$ cat src/rtl/multicycle_ctrl.sv
// multicycle_ctrl: multi-cycle sequencer sitting directly upstream of the datapath.
//
// It fetches 32-bit instructions into an IR over a req/ack port. From the IR it
// decodes the register addresses, ALU controls and sign-extended immediate for
// the datapath. It runs loads to data memory through a memory data register
// (MDR) and resolves BZ/JMP from the datapath's rs value.
//
// Ports
//   clk, reset              clock; asynchronous active-high reset
//   imem_req/addr/ack/rdata instruction fetch handshake (addr = pc)
//   dmem_req/addr/ack/rdata load handshake (addr = latched ALU result)
//   alu_result, rs_val      datapath feedback, sampled in EXEC
//   rs_addr/rt_addr/rd_addr register addresses decoded from IR
//   wrReg, m_to_reg         register-file write enable / select load data
//   mem_data                MDR, goes to the datapath's mem_data_in
//   alu_control, alu_src    ALU op and operand select (1 = rt, 0 = imm)
//   imm_ext                 sign-extended IR[15:0]
//   pc, halted, illegal     current PC and halt status
//   retired                 count of retired instructions
//
// state  | meaning
// -------+----------------------------------------------------------
// IDLE   | one cycle after reset, then start fetching
// FETCH  | imem_req high; wait for imem_ack, load IR and bump PC
// DECODE | IR fields settle on the datapath; no side effects
// EXEC   | sample alu_result/rs_val; resolve branches, halt, illegal
// MEM    | dmem_req high; wait for dmem_ack, load MDR
// WB     | one-cycle register write, retire, back to FETCH
// HALT   | absorbing until reset
module multicycle_ctrl #(
   parameter int unsigned PC_W     = 8,
   parameter int unsigned RESET_PC = 0,
   parameter logic [3:0]  ALU_ADD  = 4'd0
) (
   input  logic            clk,
   input  logic            reset,
   output logic            imem_req,
   output logic [PC_W-1:0] imem_addr,
   input  logic            imem_ack,
   input  logic [31:0]     imem_rdata,
   output logic            dmem_req,
   output logic [31:0]     dmem_addr,
   input  logic            dmem_ack,
   input  logic [31:0]     dmem_rdata,
   input  logic [31:0]     alu_result,
   input  logic [31:0]     rs_val,
   output logic [3:0]      rs_addr,
   output logic [3:0]      rt_addr,
   output logic [3:0]      rd_addr,
   output logic            wrReg,
   output logic            m_to_reg,
   output logic [31:0]     mem_data,
   output logic [3:0]      alu_control,
   output logic            alu_src,
   output logic [31:0]     imm_ext,
   output logic [PC_W-1:0] pc,
   output logic            halted,
   output logic            illegal,
   output logic [31:0]     retired
);

   localparam logic [3:0] OP_RALU = 4'd0;
   localparam logic [3:0] OP_ADDI = 4'd1;
   localparam logic [3:0] OP_LD   = 4'd2;
   localparam logic [3:0] OP_BZ   = 4'd3;
   localparam logic [3:0] OP_JMP  = 4'd4;
   localparam logic [3:0] OP_NOP  = 4'd5;
   localparam logic [3:0] OP_HALT = 4'd15;

   localparam logic [PC_W-1:0] PC_RST = PC_W'(RESET_PC);
   localparam logic [PC_W-1:0] PC_ONE = PC_W'(1);

   typedef enum logic [2:0] {
      S_IDLE,
      S_FETCH,
      S_DECODE,
      S_EXEC,
      S_MEM,
      S_WB,
      S_HALT
   } state_t;

   state_t      state;
   logic [31:0] ir;
   logic [3:0]  op;

   // Decode is purely combinational from the IR; the IR only changes on an
   // accepted fetch, so these are stable through DECODE, EXEC, MEM and WB.
   assign op          = ir[31:28];
   assign rs_addr     = ir[27:24];
   assign rt_addr     = ir[23:20];
   assign rd_addr     = ir[19:16];
   assign imm_ext     = {{16{ir[15]}}, ir[15:0]};
   assign alu_control = (op == OP_RALU) ? ir[3:0] : ALU_ADD;
   assign alu_src     = (op == OP_RALU);
   assign imem_addr   = pc;

   always_ff @(posedge clk or posedge reset) begin
      if (reset) begin
         state     <= S_IDLE;
         ir        <= '0;
         pc        <= PC_RST;
         mem_data  <= '0;
         dmem_addr <= '0;
         retired   <= '0;
         halted    <= 1'b0;
         illegal   <= 1'b0;
         imem_req  <= 1'b0;
         dmem_req  <= 1'b0;
         wrReg     <= 1'b0;
         m_to_reg  <= 1'b0;
      end else begin
         case (state)
            S_IDLE: begin
               imem_req <= 1'b1;
               state    <= S_FETCH;
            end

            S_FETCH: begin
               // imem_req is always high in FETCH, so an ack is only ever
               // honoured while a request is outstanding.
               if (imem_ack) begin
                  ir       <= imem_rdata;
                  pc       <= pc + PC_ONE;
                  imem_req <= 1'b0;
                  state    <= S_DECODE;
               end
            end

            S_DECODE: begin
               state <= S_EXEC;
            end

            S_EXEC: begin
               case (op)
                  OP_RALU, OP_ADDI: begin
                     wrReg    <= 1'b1;
                     m_to_reg <= 1'b0;
                     state    <= S_WB;
                  end
                  OP_LD: begin
                     dmem_addr <= alu_result;
                     dmem_req  <= 1'b1;
                     state     <= S_MEM;
                  end
                  OP_BZ: begin
                     // pc already points past the branch, so the offset is
                     // relative to the incremented PC and wraps naturally.
                     if (rs_val == 32'd0) begin
                        pc <= pc + imm_ext[PC_W-1:0];
                     end
                     retired  <= retired + 32'd1;
                     imem_req <= 1'b1;
                     state    <= S_FETCH;
                  end
                  OP_JMP: begin
                     pc       <= ir[PC_W-1:0];
                     retired  <= retired + 32'd1;
                     imem_req <= 1'b1;
                     state    <= S_FETCH;
                  end
                  OP_NOP: begin
                     retired  <= retired + 32'd1;
                     imem_req <= 1'b1;
                     state    <= S_FETCH;
                  end
                  OP_HALT: begin
                     retired <= retired + 32'd1;
                     halted  <= 1'b1;
                     state   <= S_HALT;
                  end
                  default: begin
                     // Illegal opcodes stop the machine without retiring.
                     illegal <= 1'b1;
                     halted  <= 1'b1;
                     state   <= S_HALT;
                  end
               endcase
            end

            S_MEM: begin
               if (dmem_ack) begin
                  mem_data <= dmem_rdata;
                  dmem_req <= 1'b0;
                  wrReg    <= 1'b1;
                  m_to_reg <= 1'b1;
                  state    <= S_WB;
               end
            end

            S_WB: begin
               wrReg    <= 1'b0;
               m_to_reg <= 1'b0;
               retired  <= retired + 32'd1;
               imem_req <= 1'b1;
               state    <= S_FETCH;
            end

            S_HALT: begin
               state <= S_HALT;
            end

            default: begin
               state <= S_IDLE;
            end
         endcase
      end
   end

endmodule

$ cat config.mk
export PLATFORM = asap7
export DESIGN_NAME = multicycle_ctrl
export DESIGN_NICKNAME = d
export VERILOG_FILES = /design/src/rtl/multicycle_ctrl.sv
export SDC_FILE = /design/constraint.sdc
export NUM_CORES = 1
export LEC_CHECK = 0
export ABC_CLOCK_PERIOD_IN_PS = 510
export BUFFER_PORTS_ARGS = -buffer_cell BUFx4_ASAP7_75t_R
export CAP_MARGIN = 25
export CORE_MARGIN = 0.75
export CORE_UTILIZATION = 52
export CORNER = TC
export CTS_BUF_LIST = BUFx16f_ASAP7_75t_R
export CTS_CLUSTER_DIAMETER = 8
export DETAILED_ROUTE_END_ITERATION = 10
export GPL_ROUTABILITY_DRIVEN = 0
export PLACE_DENSITY = 0.83
export SLEW_MARGIN = 30
export SYNTH_ARGS = -nofsm -noshare
export SYNTH_HDL_FRONTEND = slang
export SYNTH_SLANG_ARGS = --single-unit
export TNS_END_PERCENT = 10
$ cat constraint.sdc
# times in ps, capacitances in fF
create_clock -name clk -period 510 [get_ports clk]
set_input_delay 102 -clock clk [delete_from_list [all_inputs] [get_ports clk]]
set_output_delay 102 -clock clk [all_outputs]
set_load 3 [all_outputs]
==> key figures, run 1 <==
Floorplan
  – Height of the die: 16.3 um
  – Die ar.: 265 um^2
  – Row cnt: 54
  – Core area: 215 um^2
  – Die X: 16.3 um
  – Initial Util: 52.8%
  – Ports: 299

Global routing
  – Total grt overflow: 0
  – First-pass GRT wire length: 3.88 mm
  – Largest net degree at the start of global routing: 71
  – Vias in the first global route: 8091
  – GRT Util Overall: 11.3%

Layout
  – Area growth, synth to finish: 37.2%
  – # diodes: 0
  – Commonest non-fill, non-tap cell in the layout: BUFx4
  – Share of cells above drive strength 1: 44.7%
  – Most frequent cells in the layout: 298 x BUFx4, 151 x INVx1, 145 x DFFASRHQNx1, 145 x TIEHIx1, 107 x OA21x2
  – Nets: 1327
  – Final Cell Area: 156 um^2

Critical path
  – WP data required: 408 ps
  – Slowest stage cell, crit path: DFFASRHQNx1
  – Critical Path End Type: output pin
  – FF-to-FF setup slack: 121 ps
  – FF-to-FF End: imem_addr[6]$_DFFE_PP0P_
  – Crit path cell chain: NAND2x1, OR3x1, NOR2x1, BUFx4
  – Crit-path max FO: 9
  – Crit path largest cell delay: 92 ps
  – Worst r2r path cells: 6
  – Startpoint Class: register
  – Launching point of the worst reg2reg path: state[1]$_DFFE_PP0P_
  – Arr. time, crit path: 291 ps
  – Setup CP Type: register to output pin

Placed design
  – I/O Buffers: 298
  – Post-DP HPWL: 1.87 mm
  – DP Area: 147 um^2

CTS
  – Clock-pin slew on the worst setup and hold paths: 13 ps
  – Hold-fix buffers, CTS: 0
  – Post-CTS setup buffer count: 0
  – CTS tree: built
  – Sink Count: 145
  – Root Buffer: BUFx16f
  – Clock latency on the worst-skew pair: 60 ps
  – H-tree Lvls: 4
  – TritonCTS buffer count: 17
  – CTS max path bufs: 2
  – Post-cts repair resize count: 0

Logic synthesis
  – Syn_area_per_cell: 0.139 um^2
  – Register area share after synthesis: 48.4%
  – Synth top area share: 48.4%
  – Area leader, netlist: DFFASRHQNx1
  – Simple-Gate Fraction of Synth Area: 17.8%
  – Count of cell types in the netlist: 40
  – Synth warn: 1
  – Largest family of logic cells by synthesized area: simple AND/OR/NAND/NOR gates
  – Post-synthesis adder-cell area fraction: 0.526%
  – Gate Count Post-Synth: 818
  – Main area contributors after synthesis: DFFASRHQNx1 48%, OA21x2 9.6%, INVx1 5.9%, NAND2x1 5.5%, BUFx2 5.3%
  – Post-synth top flop: DFFASRHQNx1
  – Compound-cell area share of the yosys netlist: 15.7%
  – Synthesized area: 114 um^2
  – Ys async rst share: 100%
  – FF+latch count, synth: 145
  – Xor/xnor share of the synthesized area: 5.44%

Routing
  – Via/cell ratio: 6.39
  – Post-route ant nets: 0
  – DRT Pass-1 Iters: 4
  – Total number of vias: 8403
  – Detailed Route Iter0 Violations: 212
  – Avg WL per Cell: 1.84 um
  – Routed WL: 2.43 mm
  – DRC viols: 0

STA
  – Fmax: 2.54 GHz
  – Slew @ Worst Pin: 170 ps
  – Fin Clk Skew: 6.40 ps
  – Unrepaired setup endpoints after global routing: no
  – Final slew viol count: 0
  – Setup_tns: 0 ps
  – Final Hold Fails: 0
  – Hold slack final: 56.5 ps
  – Fin crit period: 393 ps
  – Relative slew margins: 46.9%
  – # setup viols final: 0
  – Fin crit share: 77.1%

Power and ir drop
  – Worst VDD drop: 5360 uV
  – Flop pwr share: 30.2%
  – Int Power: 1300 uW
  – P_sw: 772 uW
  – Combinational fraction of design power: 49.1%
  – PwrDens: 13300 nW/um^2
  – Pleak: 0.127 uW
  – Clock network power share: 20.7%
  – Sw frac: 37.3%

Min path
  – Min-Delay Path Class: register to register
  – Hold Path Depth: 1
  – Hold Crit Start: m_to_reg$_DFFE_PP0P_
  – Hold Crit Endpoint: m_to_reg$_DFFE_PP0P_

Status
  – Status: finished clean

Flow run
  – MaxCap Viol Count: 0
layout make-up:
| class | instances | area [um^2] |
|---|---|---|
| clock buffer | 17 | 5.45 |
| clock inverter | 15 | 3.15 |
| fill | 1119 | 59.1 |
| inverter | 153 | 6.78 |
| multi-input combinational | 428 | 44.8 |
| sequential | 145 | 55.0 |
| tap | 108 | 3.15 |
| tie | 145 | 6.34 |
| timing repair buffer | 304 | 31.2 |
worst max-delay path by stage:
stage,slack [ps],from,end,cells after the start
4_1_cts,118,ir[31]$_DFFE_PP0P_,alu_control[3],4
2_1_floorplan,15,reset,dmem_addr[0]$_DFFE_PP0P_,1
5_1_grt,106,ir[31]$_DFFE_PP0P_,alu_control[3],4
3_3_place_gp,137,dmem_ack,mem_data[7]$_DFFE_PP0P_,7
6_report,117,ir[31]$_DFFE_PP0P_,alu_control[3],4
3_5_place_dp,134,dmem_ack,mem_data[13]$_DFFE_PP0P_,7
cell usage after synthesis, types with 2 or more instances:
cell type      n
AO32x1         2
INVx1        152
OA21x2       107
OA211x2        2
NOR3x1         2
BUFx2         82
XNOR2x1        6
OR5x1          8
BUFx6f         3
AND2x2        11
OAI21x1       13
NOR2x1        11
NAND2x1       72
AOI21x1        4
BUFx3          5
OR2x2         38
AO22x1         7
DFFASRHQNx1  145
AO21x1        19
XOR2x2         5
AND3x1        17
OR3x1         28
MAJx2          3
AND4x1         4
XNOR2x2       27
OR4x1         29
OA22x2         3
power by group through the flow:
stage	Combinational [uW]	Sequential (uW)	Clock, uW
after floorplan	790	582	0
after global placement	1010	627	0
after detailed placement	1020	628	0
after CTS	1020	624	431
after global routing	1060	634	443
final	1020	624	428
critical path: cells and delay by family (launching register included):
kind | cells | cell delay (ps)
and+or+nand+nor | 3 | 106
buffers and inverters | 1 | 33
DFF | 1 | 92
routing by layer:
metal / wire [um] / vias up / share of wire (%) / track usage, %
M4: 300 / 188 / 12 / 5.32
M3: 1150 / 606 / 48 / 21.5
M7: 0 / - / 0 / 0
M5: 160 / 0 / 6.6 / 4.74
M1: - / 3151 / - / -
M2: 812 / 4458 / 33 / 24.4
M6: 0 / 0 / 0 / 0
metrics by stage:
step / cells / setup WS (ps) / power [uW] / util, %
finish: 1315 / 117 / 2070 / 72.5
global placement: 1283 / 137 / 1630 / 68.5
global route: 1315 / 106 / 2130 / 72.5
CTS: 1315 / 118 / 2070 / 72.5
floorplan: 962 / 15.4 / 1370 / -
detailed placement: 1283 / 134 / 1640 / 68.5
cell families (layout without fill, tap and decap cells):
kind of cell	Yosys count	count (layout)
xor gates and xnor gates	38	38
other	1	145
DFF	145	145
and+or+nand+nor	221	221
AOI/OAI and AO/OA	165	165
adders and majority gates	4	4
buffers and inverters	244	489
(Power assumes the default switching activity.)
==> inputs of run 2 (changes only) <==
Settings changed: ABC_CLOCK_PERIOD_IN_PS 510 to 390.
Clock period 510 ps to 390 ps, I/O delays scaled along.
==> run 2 against run 1 <==
- non-clock buffer count up 8
- die area unchanged
- sequential share of layout area up 0.26 points
- worst hold slack worse by 9.6 ps
- global-route usage about the same
- critical endpoint unchanged
==> key figures, run 2 (synthesis gave the netlist of run 1 again) <==
Critical path
  – Setup CP Type: register to output pin (unchanged)
  – Crit path largest cell delay: 91 ps (was 92 ps)
  – Critical Path End Type: output pin (unchanged)
  – Startpoint Class: register (unchanged)
  – Kind of cell adding the most delay to the critical path: simple AND/OR/NAND/NOR gates (unchanged)
  – Arr. time, crit path: 284 ps (was 291 ps)
  – Buf/Inv on CP: 1 (unchanged)
  – WP data required: 312 ps (was 408 ps)
  – Launching point of the worst reg2reg path: state[1]$_DFFE_PP0P_ (unchanged)
  – Slowest stage cell, crit path: DFFASRHQNx1 (unchanged)
  – Crit-path max FO: 9 (unchanged)
  – CP startpoint: ir[31]$_DFFE_PP0P_ (unchanged)
  – Crit path cell chain: NAND2x1, OR3x1, NOR2x1, BUFx4 (unchanged)

Floorplan
  – Ports: 299 (unchanged)
  – Initial Util: 52.8% (unchanged)
  – Core area: 215 um^2 (unchanged)
  – Row cnt: 54 (unchanged)
  – Die X: 16.3 um (unchanged)
  – Height of the die: 16.3 um (unchanged)
  – Die ar.: 265 um^2 (unchanged)

Routing
  – M3 Wirelength: 1.12 mm (was 1.15 mm)
  – Avg WL per Cell: 1.82 um (was 1.84 um)
  – WL M2: 809 um (was 812 um)
  – Routed wire length on M4: 304 um (was 300 um)
  – DRT Pass-1 Iters: 4 (unchanged)
  – Routed WL: 2.41 mm (was 2.43 mm)
  – Total number of vias: 8387 (was 8403)
  – Via/cell ratio: 6.35 (was 6.39)
  – Detailed Route Iter0 Violations: 265 (was 212)
  – DRC viols: 0 (unchanged)
  – Post-route ant nets: 0 (unchanged)

STA
  – Final Hold Fails: 0 (unchanged)
  – Fin crit period: 362 ps
  – Fin Clk Skew: 7.03 ps (was 6.40 ps)
  – Unrepaired setup endpoints after global routing: no (unchanged)
  – Final WS setup: 28.1 ps (was 117 ps)
  – # setup viols final: 0 (unchanged)
  – Slew @ Worst Pin: 223 ps (was 170 ps)
  – Final slew viol count: 0 (unchanged)
  – Fin crit share: 92.8%
  – Setup_tns: 0 ps (unchanged)
  – Relative slew margins: 30.3% (was 46.9%)
  – Fmax: 2.76 GHz

Placed design
  – Post-DP HPWL: 1.84 mm (was 1.87 mm)
  – Dpl ws: 62.4 ps (was 134 ps)
  – DP Area: 148 um^2 (was 147 um^2)
  – I/O Buffers: 298 (unchanged)
  – Placed Cells: 1291 (was 1283)

CTS
  – Clock-pin slew on the worst setup and hold paths: 14 ps (was 13 ps)
  – Hold-fix buffers, CTS: 0 (unchanged)
  – Post-CTS setup buffer count: 0 (unchanged)
  – CTS max path bufs: 2 (unchanged)
  – Sink Count: 145 (unchanged)
  – Post-cts repair resize count: 0 (unchanged)
  – TritonCTS buffer count: 17 (unchanged)
  – CTS tree: built (unchanged)
  – Clock latency on the worst-skew pair: 60 ps (about the same)
  – Root Buffer: BUFx16f (unchanged)
  – H-tree Lvls: 4 (unchanged)

Status
  – Status: finished clean (unchanged)

Global routing
  – Vias in the first global route: 8024 (was 8091)
  – Total grt overflow: 0 (unchanged)
  – Largest net degree at the start of global routing: 146 (was 71)
  – GRT Util Overall: 11.3% (about the same)
  – First-pass GRT wire length: 3.88 mm (about the same)

Layout
  – Post-Layout Cell Count: 1321 (was 1315)
  – Share of cells above drive strength 1: 45.0% (was 44.7%)
  – Final Cell Area: 155 um^2 (was 156 um^2)
  – Commonest non-fill, non-tap cell in the layout: BUFx4 (unchanged)
  – Util after Layout: 72.0% (was 72.5%)
  – Nets: 1335 (was 1327)
  – # diodes: 0 (unchanged)
  – # fillers: 1152 (was 1119)
  – Area growth, synth to finish: 36.3% (was 37.2%)
  – Most frequent cells in the layout: 298 x BUFx4, 151 x INVx1, 145 x DFFASRHQNx1, 145 x TIEHIx1, 107 x OA21x2 (unchanged)

Power and ir drop
  – PwrDens: 17300 nW/um^2 (was 13300 nW/um^2)
  – Pleak: 0.127 uW (about the same)
  – Worst VDD drop: 6140 uV (was 5360 uV)

Min path
  – Min-Delay Path Class: primary input to register (was register to register)
  – Hold Crit Start: alu_result[13] (was m_to_reg$_DFFE_PP0P_)

Flow run
  – MaxCap Viol Count: 0 (unchanged)
-- run 2: cell types whose count changed in the layout (fill, tap and decap cells not counted), moves of 2 or more --
cell,before,now
BUFx6f,4,2
CKINVDCx6p67,3,0
INVx2,0,2
CKINVDCx5p33,3,1
BUFx3,2,11
INVx3,3,5
-- run 2: worst paths after layout --
kind | to | slack [ps] | depth (start not counted)
setup / recovery | alu_control[3] | 28 | 4
hold / removal | dmem_addr[13]$_DFFE_PP0P_ | 47 | 2
min in group asynchronous | ir[16]$_DFFE_PP0P_ | 53 | 3
hold reg to reg | m_to_reg$_DFFE_PP0P_ | 57 | 1
max in group asynchronous | retired[27]$_DFFE_PP0P_ | 256 | 3
setup reg to reg | imem_addr[1]$_DFFE_PP0P_ | 52 | 7
-- run 2: cell type report --
type                    instances  area, um^2  share of cell area [%]
tie cells                     145        6.34                    4.10
inverters                     153        6.78                    4.38
well taps                     108        3.15                    2.04
repair buffers                312        31.9                    20.6
clock buffers                  17        5.45                    3.52
flip-flops and latches        145        55.0                    35.5
multi-input cells             428        44.8                    29.0
clock inverters                13        1.33                   0.857
-- run 2: worst register-to-register path, delay by kind of cell, from the launching register on --
family                 cells  stage delay [ps]
AOI/OAI and AO/OA          3              103
buffers and inverters      1               36
DFF                        1               80
and+or+nand+nor            3               96
-- run 2: routing by layer --
layer	vias up	share of wire, %	GRT usage, %
M6	0	0	0
M4	190	13	5.04
M2	4397	34	24.9
M5	0	7.4	5.22
M7	-	0	0
M1	3166	-	-
M3	634	46	20.9
-- run 2: power by group --
part / total [uW] / internal, uW / switching (uW)
Sequential: 800 / 653 / 147
Combinational: 1360 / 729 / 629
Clock: 518 / 313 / 205
Total: 2680 / 1700 / 981
-- run 2: stage by stage --
step / hold WS (ps) / power [uW]
4_1_cts: 44.4 / 2690
3_5_place_dp: 57.3 / 2170
5_1_grt: 44.9 / 2770
2_1_floorplan: 55.1 / 1790
6_report: 46.9 / 2680
3_3_place_gp: 57.2 / 2150
==> inputs of run 3 (changes only) <==
Settings changed: ABC_AREA from default to 1, CORE_UTILIZATION 52 to 53, PLACE_DENSITY 0.83 to 0.84.
==> run 3 against run 2 <==
- synthesized area rose by 5.4%
- total power shrank 6.3%
- worst hold slack got worse by 9.8 ps
- core utilization is 1.1 points higher
- clock power up 8.3%
- clock-buffer cell count stayed put
- die area grew 3.1%
- critical path depth grew 3
- combinational power down 6%
- wire length increased by 12%
- cell count is 7.9% higher
- critical endpoint is now dmem_addr[31]$_DFFE_PP0P_
==> key figures, run 3 <==
CTS
  – Root Buffer: BUFx16f (unchanged)
  – Post-cts repair resize count: 0 (unchanged)
  – Clock latency on the worst-skew pair: 62 ps (was 60 ps)
  – CTS tree: built (unchanged)
  – CTS max path bufs: 2 (unchanged)
  – H-tree Lvls: 4 (unchanged)
  – Post-CTS setup buffer count: 0 (unchanged)
  – Sink Count: 145 (unchanged)
  – Clock-pin slew on the worst setup and hold paths: 13 ps (was 14 ps)
  – TritonCTS buffer count: 17 (unchanged)
  – Hold-fix buffers, CTS: 0 (unchanged)

STA
  – Fin crit share: 88.4% (was 92.8%)
  – Setup_tns: 0 ps (unchanged)
  – Fin Clk Skew: 8.49 ps (was 7.03 ps)
  – Fin crit period: 345 ps (was 362 ps)
  – Hold slack final: 37.1 ps (was 46.9 ps)
  – # setup viols final: 0 (unchanged)
  – Slew @ Worst Pin: 118 ps (was 223 ps)
  – Final Hold Fails: 0 (unchanged)
  – Final slew viol count: 0 (unchanged)
  – Fmax: 2.90 GHz (was 2.76 GHz)
  – Final WS setup: 45.2 ps (was 28.1 ps)
  – Unrepaired setup endpoints after global routing: no (unchanged)
  – Relative slew margins: 63.0% (was 30.3%)

Layout
  – # diodes: 0 (unchanged)
  – # fillers: 1110 (was 1152)
  – Most frequent cells in the layout: 298 x BUFx4, 166 x INVx1, 145 x DFFASRHQNx1, 145 x TIEHIx1 (was 298 x BUFx4, 151 x INVx1, 145 x DFFASRHQNx1, 145 x TIEHIx1, 107 x OA21x2)
  – Util after Layout: 73.1% (was 72.0%)
  – Commonest non-fill, non-tap cell in the layout: BUFx4 (unchanged)
  – Final Cell Area: 163 um^2 (was 155 um^2)
  – Area of the multi-input gates: 50.6 um^2 (was 44.8 um^2)
  – Nets: 1435 (was 1335)
  – Reg area: 55.0 um^2 (unchanged)
  – Share of cells above drive strength 1: 33.1% (was 45.0%)
  – Area growth, synth to finish: 36.1% (was 36.3%)

Power and ir drop
  – Clock network power share: 22.4% (was 19.3%)
  – PwrDens: 15400 nW/um^2 (was 17300 nW/um^2)
  – Flop pwr share: 26.6% (was 29.9%)
  – Combinational fraction of design power: 51.1% (was 50.8%)
  – P_sw: 1010 uW (was 981 uW)
  – Pleak: 0.131 uW (was 0.127 uW)
  – Worst VDD drop: 6590 uV (was 6140 uV)
  – Sw frac: 40.2% (was 36.7%)
  – Int Power: 1500 uW (was 1700 uW)

Floorplan
  – Initial Util: 53.7% (was 52.8%)
  – Height of the die: 16.5 um (was 16.3 um)
  – Row cnt: 55 (was 54)
  – Die ar.: 273 um^2 (was 265 um^2)
  – Core area: 223 um^2 (was 215 um^2)
  – Ports: 299 (unchanged)
  – Die X: 16.5 um (was 16.3 um)

Logic synthesis
  – Gate Count Post-Synth: 916 (was 818)
  – Register area share after synthesis: 45.9% (was 48.4%)
  – Synth warn: 1 (unchanged)
  – Most instantiated library cell after synthesis: INVx1 (unchanged)
  – Ys async rst share: 100% (unchanged)
  – Post-synth top flop: DFFASRHQNx1 (unchanged)
  – Synth top area share: 45.9% (was 48.4%)
  – Syn_area_per_cell: 0.131 um^2 (was 0.139 um^2)
  – FF+latch count, synth: 145 (unchanged)
  – Synthesized area: 120 um^2 (was 114 um^2)
  – Count of cell types in the netlist: 30 (was 40)
  – Area leader, netlist: DFFASRHQNx1 (unchanged)
  – Main area contributors after synthesis: DFFASRHQNx1 46%, AND3x1 8.3%, AO21x1 8.3%, INVx1 6.1%, BUFx2 5.1% (was DFFASRHQNx1 48%, OA21x2 9.6%, INVx1 5.9%, NAND2x1 5.5%, BUFx2 5.3%)
  – Synth top cells by count: 167 x INVx1, 145 x DFFASRHQNx1, 113 x AND3x1, 113 x AO21x1, 84 x BUFx2 (was 152 x INVx1, 145 x DFFASRHQNx1, 107 x OA21x2, 82 x BUFx2, 72 x NAND2x1)

Critical path
  – Startpoint Class: register (unchanged)
  – Buf/Inv on CP: 3 (was 1)
  – Crit path largest cell delay: 74 ps (was 91 ps)
  – Slowest stage cell, crit path: DFFASRHQNx1 (unchanged)
  – Setup CP Type: register to register (was register to output pin)
  – Critical Path End Type: register (was output pin)
  – Cell mode on critical path: BUFx3
  – Arr. time, crit path: 382 ps (was 284 ps)
  – Crit path cell chain: NAND2x2, NOR2x2, BUFx3, AND2x2, INVx1, BUFx3, AO21x1 (was NAND2x1, OR3x1, NOR2x1, BUFx4)
  – Crit-path max FO: 39 (was 9)
  – WP data required: 427 ps (was 312 ps)
  – Kind of cell adding the most delay to the critical path: buffers and inverters (was simple AND/OR/NAND/NOR gates)

Routing
  – DRT Pass-1 Iters: 4 (unchanged)
  – WL M2: 931 um (was 809 um)
  – M3 Wirelength: 1.25 mm (was 1.12 mm)
  – Post-route ant nets: 0 (unchanged)
  – Routed WL: 2.71 mm (was 2.41 mm)
  – Avg WL per Cell: 1.90 um (was 1.82 um)
  – Detailed Route Iter0 Violations: 265 (unchanged)
  – Total number of vias: 9181 (was 8387)
  – DRC viols: 0 (unchanged)
  – Routed wire length on M4: 410 um (was 304 um)
  – Via/cell ratio: 6.44 (was 6.35)

Placed design
  – I/O Buffers: 298 (unchanged)
  – Post-DP HPWL: 2.07 mm (was 1.84 mm)
  – Dpl ws: 54.9 ps (was 62.4 ps)
  – DP Area: 154 um^2 (was 148 um^2)

Global routing
  – Vias in the first global route: 8738 (was 8024)
  – GRT Util Overall: 12.3% (was 11.3%)
  – First-pass GRT wire length: 4.26 mm (was 3.88 mm)
  – Total grt overflow: 0 (unchanged)
  – Largest net degree at the start of global routing: 55 (was 146)

Status
  – Status: finished clean (unchanged)

Min path
  – Min-Delay Path Class: primary input to asynchronous set/reset pin (was primary input to register)

Flow run
  – MaxCap Viol Count: 0 (unchanged)
[run 3: changes by cell type after synthesis, moves of 13 or more]
cell,previous run,this run
XNOR2x2,27,1
OA21x2,107,5
OR2x2,38,1
OAI21x1,13,26
AND3x1,17,113
OR4x1,29,6
XOR2x2,5,38
AO21x1,19,113
INVx1,152,167
NAND2x1,72,57
NOR2x1,11,67
AND2x2,11,30
OR3x1,28,14
[run 3: stage by stage]
| stage | std cells | power [uW] |
|---|---|---|
| floorplan | 1060 | 1610 |
| global placement | 1393 | 1940 |
| detailed placement | 1393 | 1950 |
| CTS | 1425 | 2520 |
| global route | 1425 | 2590 |
| finish | 1425 | 2510 |
[run 3: metal layers]
metal,part of all wire (%),vias to the layer above,global-route usage (%)
M7,0,-,0
M6,0,0,0
M5,4.3,0,3.41
M4,15,159,5.88
M3,46,697,23.4
M2,34,4870,28.1
M1,-,3455,-
[run 3: logic make-up (layout without fill, tap and decap cells)]
logic type               after synthesis  after routing  synth area share (%)
AO/OA/AOI/OAI                        158            158                  12.6
XOR/XNOR                              39             39                  5.23
adder cells (fa/ha/maj)                5              5                 0.609
buffers and inverters                258            513                  11.8
flip-flops                           145            145                  45.9
other                                  1            145                0.0365
AND/OR/NAND/NOR                      310            310                  23.8
[run 3: cell type report]
type,instances,share of cell area (%)
flip-flops and latches,145,33.7
repair buffers,310,19.4
tie cells,145,3.89
inverters,171,4.66
well taps,110,1.97
clock buffers,17,3.35
clock inverters,15,1.97
multi-input cells,512,31.0
[run 3: final timing paths]
| kind | startpoint | to | slack (ps) | cells past startpoint |
|---|---|---|---|---|
| worst max register to register | state[2]$_DFFE_PP0P_ | dmem_addr[31]$_DFFE_PP0P_ | 45 | 7 |
| worst min-delay path | reset | retired[29]$_DFFE_PP0P_ | 37 | 2 |
| min in group clk | imem_rdata[28] | ir[28]$_DFFE_PP0P_ | 48 | 2 |
| worst min register to register | halted$_DFFE_PP0P_ | halted$_DFFE_PP0P_ | 68 | 2 |
| max in group asynchronous | reset | imem_addr[3]$_DFFE_PP0P_ | 247 | 3 |
| worst max-delay path | state[2]$_DFFE_PP0P_ | dmem_addr[31]$_DFFE_PP0P_ | 45 | 7 |
[run 3: power by group through the flow]
stage | Sequential, uW | Clock [uW] | Combinational (uW)
CTS | 668 | 565 | 1280
floorplan | 662 | 0 | 950
global placement | 670 | 0 | 1270
detailed placement | 675 | 0 | 1280
finish | 667 | 561 | 1280
global route | 675 | 578 | 1340
